===== src/rtl/neuron_spike_ctrl.sv =====
// Spike sequencing controller for the emulated exponential neuron: threshold detect,
// reset/refractory sequencing, and a timestamped spike-event FIFO toward consumers.
module neuron_spike_ctrl #(
  parameter int WIDTH          = 16,
  parameter int TS_W           = 24,
  parameter int CNT_W          = 16,
  parameter int RESET_CYCLES   = 2,
  parameter int REFRACT_CYCLES = 5,
  parameter int FIFO_DEPTH     = 4
) (
  input  logic                    clk,
  input  logic                    rst,
  input  logic                    en,
  input  logic signed [WIDTH-1:0] v_mem,
  input  logic signed [WIDTH-1:0] v_thresh,
  output logic                    v_set,
  output logic                    hold,
  output logic                    busy,
  output logic                    spike_valid,
  input  logic                    spike_ready,
  output logic [TS_W-1:0]         spike_time,
  output logic [CNT_W-1:0]        spike_count,
  output logic                    overflow
);

  localparam int         AW          = (FIFO_DEPTH > 1) ? $clog2(FIFO_DEPTH) : 1;
  localparam int         CW          = AW + 1;
  localparam logic [7:0] RST_LOAD    = 8'(RESET_CYCLES - 1);
  localparam logic [7:0] REF_LOAD    = 8'((REFRACT_CYCLES > 0) ? REFRACT_CYCLES - 1 : 0);
  localparam bit         HAS_REFRACT = (REFRACT_CYCLES > 0);

  typedef enum logic [1:0] {IDLE, INTEGRATE, SPIKE, REFRACT} state_t;

  function automatic logic [CNT_W-1:0] sat_inc(input logic [CNT_W-1:0] x);
    return (&x) ? x : x + CNT_W'(1);
  endfunction

  state_t            state, state_d;
  logic [7:0]        seq_cnt, seq_cnt_d;
  logic              detect;
  logic [TS_W-1:0]   ts;

  logic [TS_W-1:0]   fifo_mem [FIFO_DEPTH];
  logic [AW-1:0]     wr_ptr, rd_ptr, rd_ptr_d;
  logic [CW-1:0]     fifo_cnt, fifo_cnt_d;
  logic              full, pop, push_ok;
  logic [TS_W-1:0]   spike_time_d;

  // Sequencer: seq_cnt counts down the remaining cycles of SPIKE or REFRACT.
  always_comb begin
    state_d   = state;
    seq_cnt_d = seq_cnt;
    detect    = 1'b0;
    case (state)
      IDLE: begin
        if (en) state_d = INTEGRATE;
      end
      INTEGRATE: begin
        if (!en) begin
          state_d = IDLE;
        end else if (v_mem >= v_thresh) begin
          detect    = 1'b1;
          state_d   = SPIKE;
          seq_cnt_d = RST_LOAD;
        end
      end
      SPIKE: begin
        if (seq_cnt == 8'd0) begin
          if (HAS_REFRACT) begin
            state_d   = REFRACT;
            seq_cnt_d = REF_LOAD;
          end else begin
            state_d = en ? INTEGRATE : IDLE;
          end
        end else begin
          seq_cnt_d = seq_cnt - 8'd1;
        end
      end
      REFRACT: begin
        if (seq_cnt == 8'd0) state_d = en ? INTEGRATE : IDLE;
        else                 seq_cnt_d = seq_cnt - 8'd1;
      end
      default: state_d = IDLE;
    endcase
  end

  // FIFO bookkeeping; a full FIFO still accepts a push when the head pops the same cycle.
  always_comb begin
    full       = (fifo_cnt == CW'(FIFO_DEPTH));
    pop        = spike_valid & spike_ready;
    push_ok    = detect & (~full | pop);
    rd_ptr_d   = pop ? rd_ptr + AW'(1) : rd_ptr;
    fifo_cnt_d = fifo_cnt;
    case ({push_ok, pop})
      2'b10:   fifo_cnt_d = fifo_cnt + CW'(1);
      2'b01:   fifo_cnt_d = fifo_cnt - CW'(1);
      default: fifo_cnt_d = fifo_cnt;
    endcase
    if (fifo_cnt_d == '0)
      spike_time_d = spike_time;
    else if (fifo_cnt == '0 || (fifo_cnt == CW'(1) && pop))
      spike_time_d = ts;
    else
      spike_time_d = fifo_mem[rd_ptr_d];
  end

  always_ff @(posedge clk) begin
    if (rst) begin
      state       <= IDLE;
      seq_cnt     <= 8'd0;
      v_set       <= 1'b0;
      hold        <= 1'b0;
      busy        <= 1'b0;
      ts          <= '0;
      wr_ptr      <= '0;
      rd_ptr      <= '0;
      fifo_cnt    <= '0;
      spike_valid <= 1'b0;
      spike_time  <= '0;
      spike_count <= '0;
      overflow    <= 1'b0;
    end else begin
      state       <= state_d;
      seq_cnt     <= seq_cnt_d;
      v_set       <= (state_d == SPIKE);
      hold        <= (state_d == REFRACT);
      busy        <= (state_d == SPIKE) || (state_d == REFRACT);
      if (en) ts  <= ts + TS_W'(1);
      if (push_ok) wr_ptr <= wr_ptr + AW'(1);
      rd_ptr      <= rd_ptr_d;
      fifo_cnt    <= fifo_cnt_d;
      spike_valid <= (fifo_cnt_d != '0);
      spike_time  <= spike_time_d;
      if (detect) spike_count <= sat_inc(spike_count);
      if (detect && full && !pop) overflow <= 1'b1;
    end
  end

  always_ff @(posedge clk) begin
    if (push_ok) fifo_mem[wr_ptr] <= ts;
  end

endmodule


===== config.mk =====
export PLATFORM = asap7
export DESIGN_NAME = neuron_spike_ctrl
export DESIGN_NICKNAME = d
export VERILOG_FILES = /design/src/rtl/neuron_spike_ctrl.sv
export SDC_FILE = /design/constraint.sdc
export NUM_CORES = 1
export LEC_CHECK = 0
export BUFFER_PORTS_ARGS = -buffer_cell BUFx2_ASAP7_75t_R
export CORE_UTILIZATION = 65
export CORNER = BC
export CTS_CLUSTER_DIAMETER = 50
export DETAILED_ROUTE_END_ITERATION = 8
export GPL_TIMING_DRIVEN = 1
export PLACE_DENSITY_LB_ADDON = 0.12
export SYNTH_ARGS = -nofsm -noshare
export SYNTH_HDL_FRONTEND = slang
export SYNTH_SLANG_ARGS = --single-unit

===== constraint.sdc =====
# times in ps, capacitances in fF
create_clock -name clk -period 540 [get_ports clk]
set_clock_uncertainty 5 [all_clocks]
set_input_delay 108 -clock clk [delete_from_list [all_inputs] [get_ports clk]]
set_output_delay 108 -clock clk [all_outputs]
set_load 3 [all_outputs]

# --- After elaboration in Yosys (flattened, before gate mapping) ---
# Memories as Yosys holds them, arrays and structs flattened.
# Cells that the tools add are included.
word_totals:
  reg_bits: 86
  mem_bits_rw: 96
  elab_cells: 74
  n_memories: 1
classes:
  add_sub_neg: 7
  magnitude_cmp: 1
  eq_ne: 12
  muxes: 20
  n_bitwise: 5
  n_reduce_logical: 15
mem_list:
  columns: ["name", "depth", "width", "read_ports", "rd_ports_with_merged_regs", "write_ports", "line", "rtl"]
  rows:
  - ["fifo_mem", 4, 24, 1, 0, 1, "43", "logic [TS_W-1:0] fifo_mem [FIFO_DEPTH];"]
op_table:
  columns: ["op", "n"]
  rows:
  - ["$mux W8", 4]
  - ["$add A24 B1 Y24 const B", 1]
  - ["$mux W24", 1]
  - ["$pmux W8 S3", 1]
  - ["$add A16 B1 Y16 const B", 1]
  - ["$ge A16 B16 Y1", 1]
  - ["$reduce_and A16 Y1", 1]
  - ["$mux W2", 6]
  - ["$eq A2 B2 Y1 const B", 5]
  - ["$logic_not A8 Y1", 1]
  - ["$pmux W2 S4", 1]
  - ["$sub A8 B1 Y8 const B", 1]
  - ["$logic_not A3 Y1", 2]
  - ["$mux W1", 6]
  - ["$ne A2 B2 Y1 const B", 3]
  - ["$pmux W3 S2", 1]
  - ["$reduce_bool A3 Y1", 2]
  - ["$add A2 B1 Y2 const B", 2]
  - ["$eq A2 B1 Y1 const B", 2]
  - ["$reduce_and A4 Y1", 1]
  - ["$add A3 B1 Y3 const B", 1]
  - ["$eq A3 B1 Y1 const B", 1]
  - ["$eq A3 B3 Y1 const B", 1]
  - ["$logic_and A1 B1 Y1", 3]
  - ["8 further kinds", 11]

# --- Logic depth before layout (Yosys ltp) ---
# Gate-level depths: netlist of run 1.
logic_depth:
  word_depth: 8
  mapped_depth: 11

# --- Worst setup path before layout of run 1 ---
# OpenSTA, ideal clock, no wires.
synth_timing:
  kind: "input to register"
  from: "input port en"
  to: "register ts[23]"
  setup_ps: 14.9
  arrival_ps: 337.0
  t_required_ps: 520.1
  setup_slack_ps: 183.0
  cell_stages: 10
  path_buffers: 1
  cell_sequence: "INVx1 > OR5x1 > BUFx3 > OR5x1 > OR2x2 > OR4x1 > OR3x1 > OR2x2 > XOR2x2 > AND2x4"
synth_rtl:
  columns: ["element", "line", "rtl"]
  rows:
  - ["from (decl)", "13", "input logic en,"]
  - ["to (signal assigned)", "128", "if (en) ts <= ts + TS_W'(1);"]
  - ["to (decl)", "41", "logic [TS_W-1:0] ts;"]

# --- Worst setup path in the final report of run 1 ---
layout_timing:
  from: "input port v_mem[14]"
  to: "memory fifo_mem[0][0]"
layout_between:
  elab_chain_len: 7
layout_lines:
  columns: ["element", "line", "rtl"]
  rows:
  - ["from (decl)", "14", "input logic signed [WIDTH-1:0] v_mem,"]
  - ["$ge A16 B16 Y1", "61", "end else if (v_mem >= v_thresh) begin"]
  - ["$mux W1", "61", null]
  - ["$mux W1", "59", "if (!en) begin"]
  - ["$mux W1", "54", "case (state)"]
  - ["$and A1 B1 Y1", "91", "push_ok = detect & (~full | pop);"]
  - ["$mux W1", "140", "if (push_ok) fifo_mem[wr_ptr] <= ts;"]
  - ["$mux W1 (not written as such)", "140", null]
  - ["to (decl)", "43", null]
# No other way between the ends.

==> results of run 1 <==
worst max-delay path: cells and delay by family:
family | cells | cell delay [ps]
XOR/XNOR | 1 | 20
AO/OA/AOI/OAI | 3 | 56
AND/OR/NAND/NOR | 5 | 156
buffers and inverters | 2 | 48
layout make-up:
cell class / count / area [um2]
fillers: 1027 / 58.4
clock inverters: 3 / 0.219
flip-flops and latches: 181 / 52.8
multi-input cells: 667 / 68.4
inverters: 82 / 3.60
clock buffers: 27 / 5.85
repair buffers: 85 / 6.33
well taps: 104 / 3.03
logic make-up after synthesis:
kind of cell           Yosys count
AND/OR/NAND/NOR                390
flip-flops                     181
XOR/XNOR                        24
AO/OA/AOI/OAI                  253
buffers and inverters          160
cells in the mapped netlist (23+ instances only):
master    count  area share, %
BUFx2        62            3.5
AO21x1       36            2.4
INVx1        82            2.7
AND2x2      206             14
AOI21x1      95            8.5
DFFHQNx1    181             40
AND3x1       44            2.9
OR3x1        52            3.5
AOI211x1     23            3.1
OA21x2       37            2.9
OA211x2      32            2.9
NAND2x1      37            2.5
through the flow:
| stage | cell area, um2 | hold WS (ps) | setup slack (ps) | utilization (%) | instances |
|---|---|---|---|---|---|
| floorplan | 131 | 29.3 | 183 | - | 1008 |
| global placement | 134 | 30.2 | 132 | 67.5 | 1119 |
| detailed placement | 134 | 30.0 | 127 | 67.5 | 1119 |
| CTS | 140 | 30.6 | 195 | 70.6 | 1149 |
| global route | 140 | 31.5 | 187 | 70.6 | 1149 |
| finish | 140 | 30.4 | 192 | 70.6 | 1149 |
layer usage:
layer | track usage [%] | vias to the layer above
M5 | 1.95 | 0
M2 | 25.7 | 4582
M6 | 0 | 0
M3 | 21.9 | 427
M4 | 3.36 | 43
M1 | - | 3423
M7 | 0 | -
worst paths after layout:
kind,start,end,depth (start not counted)
setup / recovery,v_mem[14],fifo_mem[0][0],11
hold / removal,seq_cnt[4],seq_cnt[4],1
setup reg to reg,ts[3],ts[23],8
hold reg to reg,seq_cnt[4],seq_cnt[4],1
power by group through the flow:
| stage | logic [uW] | clock network [uW] | registers [uW] |
|---|---|---|---|
| global route | 378 | 508 | 671 |
| floorplan | 332 | 0 | 677 |
| detailed placement | 362 | 0 | 685 |
| global placement | 359 | 0 | 684 |
| CTS | 362 | 494 | 668 |
| finish | 362 | 492 | 668 |
cells in the final DEF (no fill, tap or decap), drive strengths merged, types with 7 or more instances in the layout:
cell type / synthesis / layout
OA21: 37 / 37
AOI21: 95 / 95
OA211: 32 / 32
OR5: 7 / 7
AOI211: 23 / 23
OAI21: 9 / 9
AND2: 207 / 207
BUF: 78 / 112
DFFHQN: 181 / 181
AO21: 36 / 36
OR3: 52 / 52
XNOR2: 15 / 15
OR4: 10 / 10
NAND2: 37 / 37
AND3: 44 / 44
XOR2: 9 / 9
OR2: 14 / 14
NOR2: 8 / 8
AND4: 10 / 10
INV: 82 / 85
flip-flops by register name, summed over array words and instances (netlist names), 2 cells and up:
register / count
fifo_mem: 96
spike_time: 24
ts: 24
spike_count: 16
seq_cnt: 8
fifo_cnt: 3
rd_ptr: 2
wr_ptr: 2
==> flow_metrics.tcl, run 1 <==
set metrics [dict create \
    ys_seq_elements 181 \
    grt_pass1_wl_um 3750 \
    path_clk_slew_ps 14 \
    cts_tree "done" \
    max_clock_freq_mhz 2870 \
    finalCritPeriodShare_pct 64.4 \
    worstPathArrival_ps 394 \
    critPathMostFrequentCell "OR3x1" \
    ir_worst_vdd_v 0.00325 \
    vias 8475 \
    cp.required_ps 586 \
    combPwrFrac_pct 23.8 \
    io_pins 81 \
    cts_setup_buffers 0 \
    core_area_um2 199 \
    ys_async_sr_fraction_pct 0 \
    top_layer_used "M5" \
    p_leak_uw 0.0965 \
    worstSetupPathType "input port to flop" \
    worstPathCellList "BUFx2 > XNOR2x2 > OA211x2 > AND4x1 > AND3x1 > AOI21x1 > OR3x1 > OR3x1 > BUFx6f > NAND2x1 > OA21x2" \
    clk_path_buf_depth 2 \
    row_count 52 \
    final_layout_size_suffix_gt1_share_pct 41.7 \
    drc_errors 0 \
    die_x_um 16.2 \
    rsz0062_at_grt "false" \
    outcome "complete, no violations" \
    worst_slew_pin_slew_ps 226 \
    die_y_um 16.2 \
    swShare_pct 26.4 \
    viasPerCell 7.38 \
    wl_per_cell_um 2.01 \
    final_antenna_net_count 0 \
    max_stage_delay_ps 59 \
    syn-cell-area_um2 131 \
    synth_xor_area_share_pct 2.94 \
    power.switching_uw 402 \
    syn-num-nets 1044 \
    drv_slew 0 \
    diodes 0 \
    period_needed_ps 348 \
    crit_path_top_delay_cell "OR3x1" \
    synth-simple-area-share_pct 26.5 \
    setup_tns_ps 0 \
    synthAdderAreaFrac_pct 0 \
    root_buffer "BUFx4" \
    crit_fanout 16 \
    area_growth_pct 7.09 \
    hold_path.class "flop to flop" \
    numClockSinks 181 \
    hold_buffers 0 \
    p_clk_share_pct 32.3 \
    start_kind "input port" \
    finalWirelength_um 2310 \
    grt_pass1_vias 7859 \
    r2r_slack_ps 224 \
    ys.flop_type "DFFHQNx1" \
    finalSetupViolCount 0 \
    ctsResizeCount 0 \
    clk_latency_ps 63 \
    start_util_pct 65.9 \
    wl_m3_um 1130 \
    power_per_cell_area_nw_per_um2 10900 \
    synth-compound-area-share_pct 22.8 \
    die-area_um2 262 \
    synthCells 1008 \
    grt_usage_pct 10.9 \
    drtPass1Iterations 3 \
    synth_comb_area_leader "simple AND/OR/NAND/NOR gates" \
    synth_cell_type_count 33 \
    cts_inserted_buffers 17 \
    seq_power_share_pct 43.9 \
    portBuffers 80 \
    wl_m4_um 240 \
    power_uw 1520 \
    gp_congestion 0.550 \
    m2_length_um 905 \
    dp_hpwl_um 1480 \
    drv_cap 0 \
    ys_seq_area_share_pct 40.3 \
    syn_area_per_cell_um2 0.130 \
    grt_overflow 0 \
    yosys_warnings 1 \
    grt_max_degree 78 \
    p_int_uw 1120 \
    drt_iter0_drc 197 \
    num-nets-final 1070 \
    hold_viol 0 \
    setup.worst_path.end_class "flop" \
    htreeDepth 4 \
    max-slew-margin-rel_pct 29.5 \
]
Power figures use the tool's default switching activity.
==> run 2: changes to the inputs <==
--- a/config.mk
+++ b/config.mk
@@ -5,8 +5,9 @@
 export SDC_FILE = /design/constraint.sdc
 export NUM_CORES = 1
 export LEC_CHECK = 0
+export ABC_AREA = 1
 export BUFFER_PORTS_ARGS = -buffer_cell BUFx2_ASAP7_75t_R
-export CORE_UTILIZATION = 65
+export CORE_UTILIZATION = 61
 export CORNER = BC
 export CTS_CLUSTER_DIAMETER = 50
 export DETAILED_ROUTE_END_ITERATION = 8
==> constraint.sdc (replaced) <==
# times in ps, capacitances in fF
create_clock -name clk -period 330 [get_ports clk]
set_clock_uncertainty 5 [all_clocks]
set_input_delay 66 -clock clk [delete_from_list [all_inputs] [get_ports clk]]
set_output_delay 66 -clock clk [all_outputs]
set_load 3 [all_outputs]
==> flow_metrics.tcl, run 2 <==
set metrics [dict create \
    outcome "complete, no violations" \
    grt_overflow 0 \
    gp_congestion 0.555 \
    layout_common_cells "AO21x1, DFFHQNx1, NAND2x1" \
    syn_area_per_cell_um2 0.122 \
    critPathTopFamily "simple AND/OR/NAND/NOR gates" \
    timing.rr.end "seq_cnt[3]" \
    die_y_um 17.3 \
    grt_max_degree 50 \
    drv_cap 0 \
    largest-register "fifo_mem" \
    dp.cells 1344 \
    grt_usage_pct 10.2 \
    p_leak_uw 0.0988 \
    worstPathCellList "AND3x1 > AND3x1 > NAND2x1 > NOR2x1 > AND2x2 > NAND2x1 > NAND2x1 > NAND2x1 > INVx1 > OAI21x1 > INVx1 > OAI21x1 > AOI21x1" \
    reg.largest.list "fifo_mem (96), spike_time (24), ts (24)" \
    layout_commonest_cell "AO21x1" \
    dp_hpwl_um 1770 \
    worstPathArrival_ps 336 \
    cts_inserted_buffers 17 \
    synthCells 1174 \
    clk_path_buf_depth 2 \
    cts_tree "done" \
    power_per_cell_area_nw_per_um2 21400 \
    synth_cell_type_count 39 \
    worst_slew_pin_slew_ps 145 \
    grt_pass1_wl_um 4060 \
    syn-num-nets 1210 \
    drtPass1Iterations 4 \
    ys_seq_elements 181 \
    finalSetupViolCount 0 \
    clk_latency_ps 64 \
    synth_top_area_share_pct 36.9 \
    root_buffer "BUFx4" \
    min_to "ts[2]" \
    rsz0062_at_grt "false" \
    vias 9405 \
    crit_path_top_delay_cell "DFFHQNx1" \
    fin_util_pct 68.2 \
    path_buf_inv 2 \
    crit_fanout 6 \
    finalInstanceArea_um2 157 \
    finalWirelength_um 2440 \
    rr_startpoint "seq_cnt[0]" \
    finalCritPeriodShare_pct 86.2 \
    hold_path.class "input port to flop" \
    cp.required_ps 382 \
    io_pins 81 \
    critPathMostFrequentCell "NAND2x1" \
    largest_reg_flops 96 \
    start_util_pct 62.0 \
    yosys_warnings 1 \
    drv_slew 0 \
    die_x_um 17.3 \
    max_clock_freq_mhz 3520 \
    ir_worst_vdd_v 0.0111 \
    die-area_um2 299 \
    power_uw 3370 \
    start_kind "flop" \
    drt_iter0_drc 150 \
    max_stage_delay_ps 52 \
    ys_seq_area_share_pct 36.9 \
    synthTopCellsByCount "AO21x1, DFFHQNx1, NAND2x1, INVx1, NOR2x1" \
    grt_pass1_vias 8863 \
    numClockSinks 181 \
    ys_async_sr_fraction_pct 0 \
    hold_path_depth 3 \
    synthTopCellsByArea "DFFHQNx1, AO21x1, NAND2x1" \
    viasPerCell 6.84 \
    hold_viol 0 \
    instances_no_fill 1376 \
    dpl_cell_area_um2 151 \
    wl_per_cell_um 1.77 \
    setup.worst_path.end_class "flop" \
    ys.flop_type "DFFHQNx1" \
    htreeDepth 4 \
    num-nets-final 1287 \
    ctsResizeCount 0 \
    synth.most_common_cell "AO21x1" \
    synth_top_area_cell "DFFHQNx1" \
    final_layout_size_suffix_gt1_share_pct 20.4 \
    cts_setup_buffers 0 \
    drc_errors 0 \
    core_area_um2 230 \
    max-slew-margin-rel_pct 54.8 \
    final_antenna_net_count 0 \
    row_count 56 \
    ff2ff_path_depth 13 \
    r2r_slack_ps 46 \
    period_needed_ps 284 \
    hold_start "en" \
    path_clk_slew_ps 17 \
    worstSetupPathType "flop to flop" \
    diodes 0 \
    portBuffers 80 \
    setup_tns_ps 0 \
    syn-cell-area_um2 143 \
    hold_buffers 0 \
    area_growth_pct 9.99 \
]
run 2: cell types whose count changed after synthesis, sizes merged, moves of 21 or more:
| cell | change |
|---|---|
| OA211 | -30 |
| OR3 | -50 |
| NAND2 | +111 |
| AOI211 | -21 |
| AO21 | +166 |
| NOR2 | +141 |
| NAND3 | +27 |
| AND2 | -187 |
| OAI21 | +41 |
| AOI21 | -42 |
| INV | +66 |
run 2: kinds of logic after synthesis:
kind of cell	synth area share [%]
buffers and inverters	8.11
AOI/OAI and AO/OA	24.7
and+or+nand+nor	26.9
xor gates and xnor gates	3.34
DFF	36.9
run 2: layout make-up:
type | count | area, um2
clock buffer | 23 | 4.81
timing repair buffer | 117 | 9.77
tap | 112 | 3.27
fill | 1258 | 73.1
clock inverter | 9 | 1.36
sequential | 181 | 52.8
inverter | 148 | 6.66
multi-input combinational | 786 | 78.5
run 2: metal layers:
layer / vias to the layer above / global-route usage (%) / routed length [um]
M7: - / 0 / 0
M6: 0 / 0 / 0
M5: 0 / 1.67 / 34
M4: 43 / 3.10 / 202
M3: 377 / 21.3 / 1210
M2: 5054 / 23.5 / 994
M1: 3931 / - / -
run 2: report_power, final:
| part | internal (uW) | total, uW | switching (uW) |
|---|---|---|---|
| clock network | 433 | 772 | 339 |
| registers | 1090 | 1170 | 82.4 |
| logic | 588 | 1420 | 836 |
| total | 2110 | 3370 | 1260 |
run 2: worst register-to-register path, stage delays in order, from the launching register on:
cell      delay, ps
DFFHQNx1         52
AND3x1           30
AND3x1           29
NAND2x1          14
NOR2x1           12
AND2x2           20
NAND2x1          10
NAND2x1          10
NAND2x1          18
INVx1            21
OAI21x1           9
INVx1            22
OAI21x1          14
AOI21x1          11
run 2: worst max path at each step:
stage / startpoint / to / slack [ps] / cells past startpoint
after floorplan: v_thresh[9] / spike_valid / 29 / 13
after global placement: v_thresh[14] / spike_time[22] / 8 / 14
after detailed placement: v_thresh[14] / spike_time[20] / 7 / 14
after CTS: ts[3] / ts[17] / 48 / 13
after global routing: ts[3] / ts[17] / 34 / 13
final: seq_cnt[0] / seq_cnt[3] / 46 / 13
run 2: metrics by stage:
step | worst slack (ps) | hold slack, ps
2_1_floorplan | 29.2 | 35.4
5_1_grt | 34.3 | 28.6
3_5_place_dp | 7.22 | 36.6
4_1_cts | 47.5 | 30.8
6_report | 45.6 | 31.6
3_3_place_gp | 8.40 | 36.1
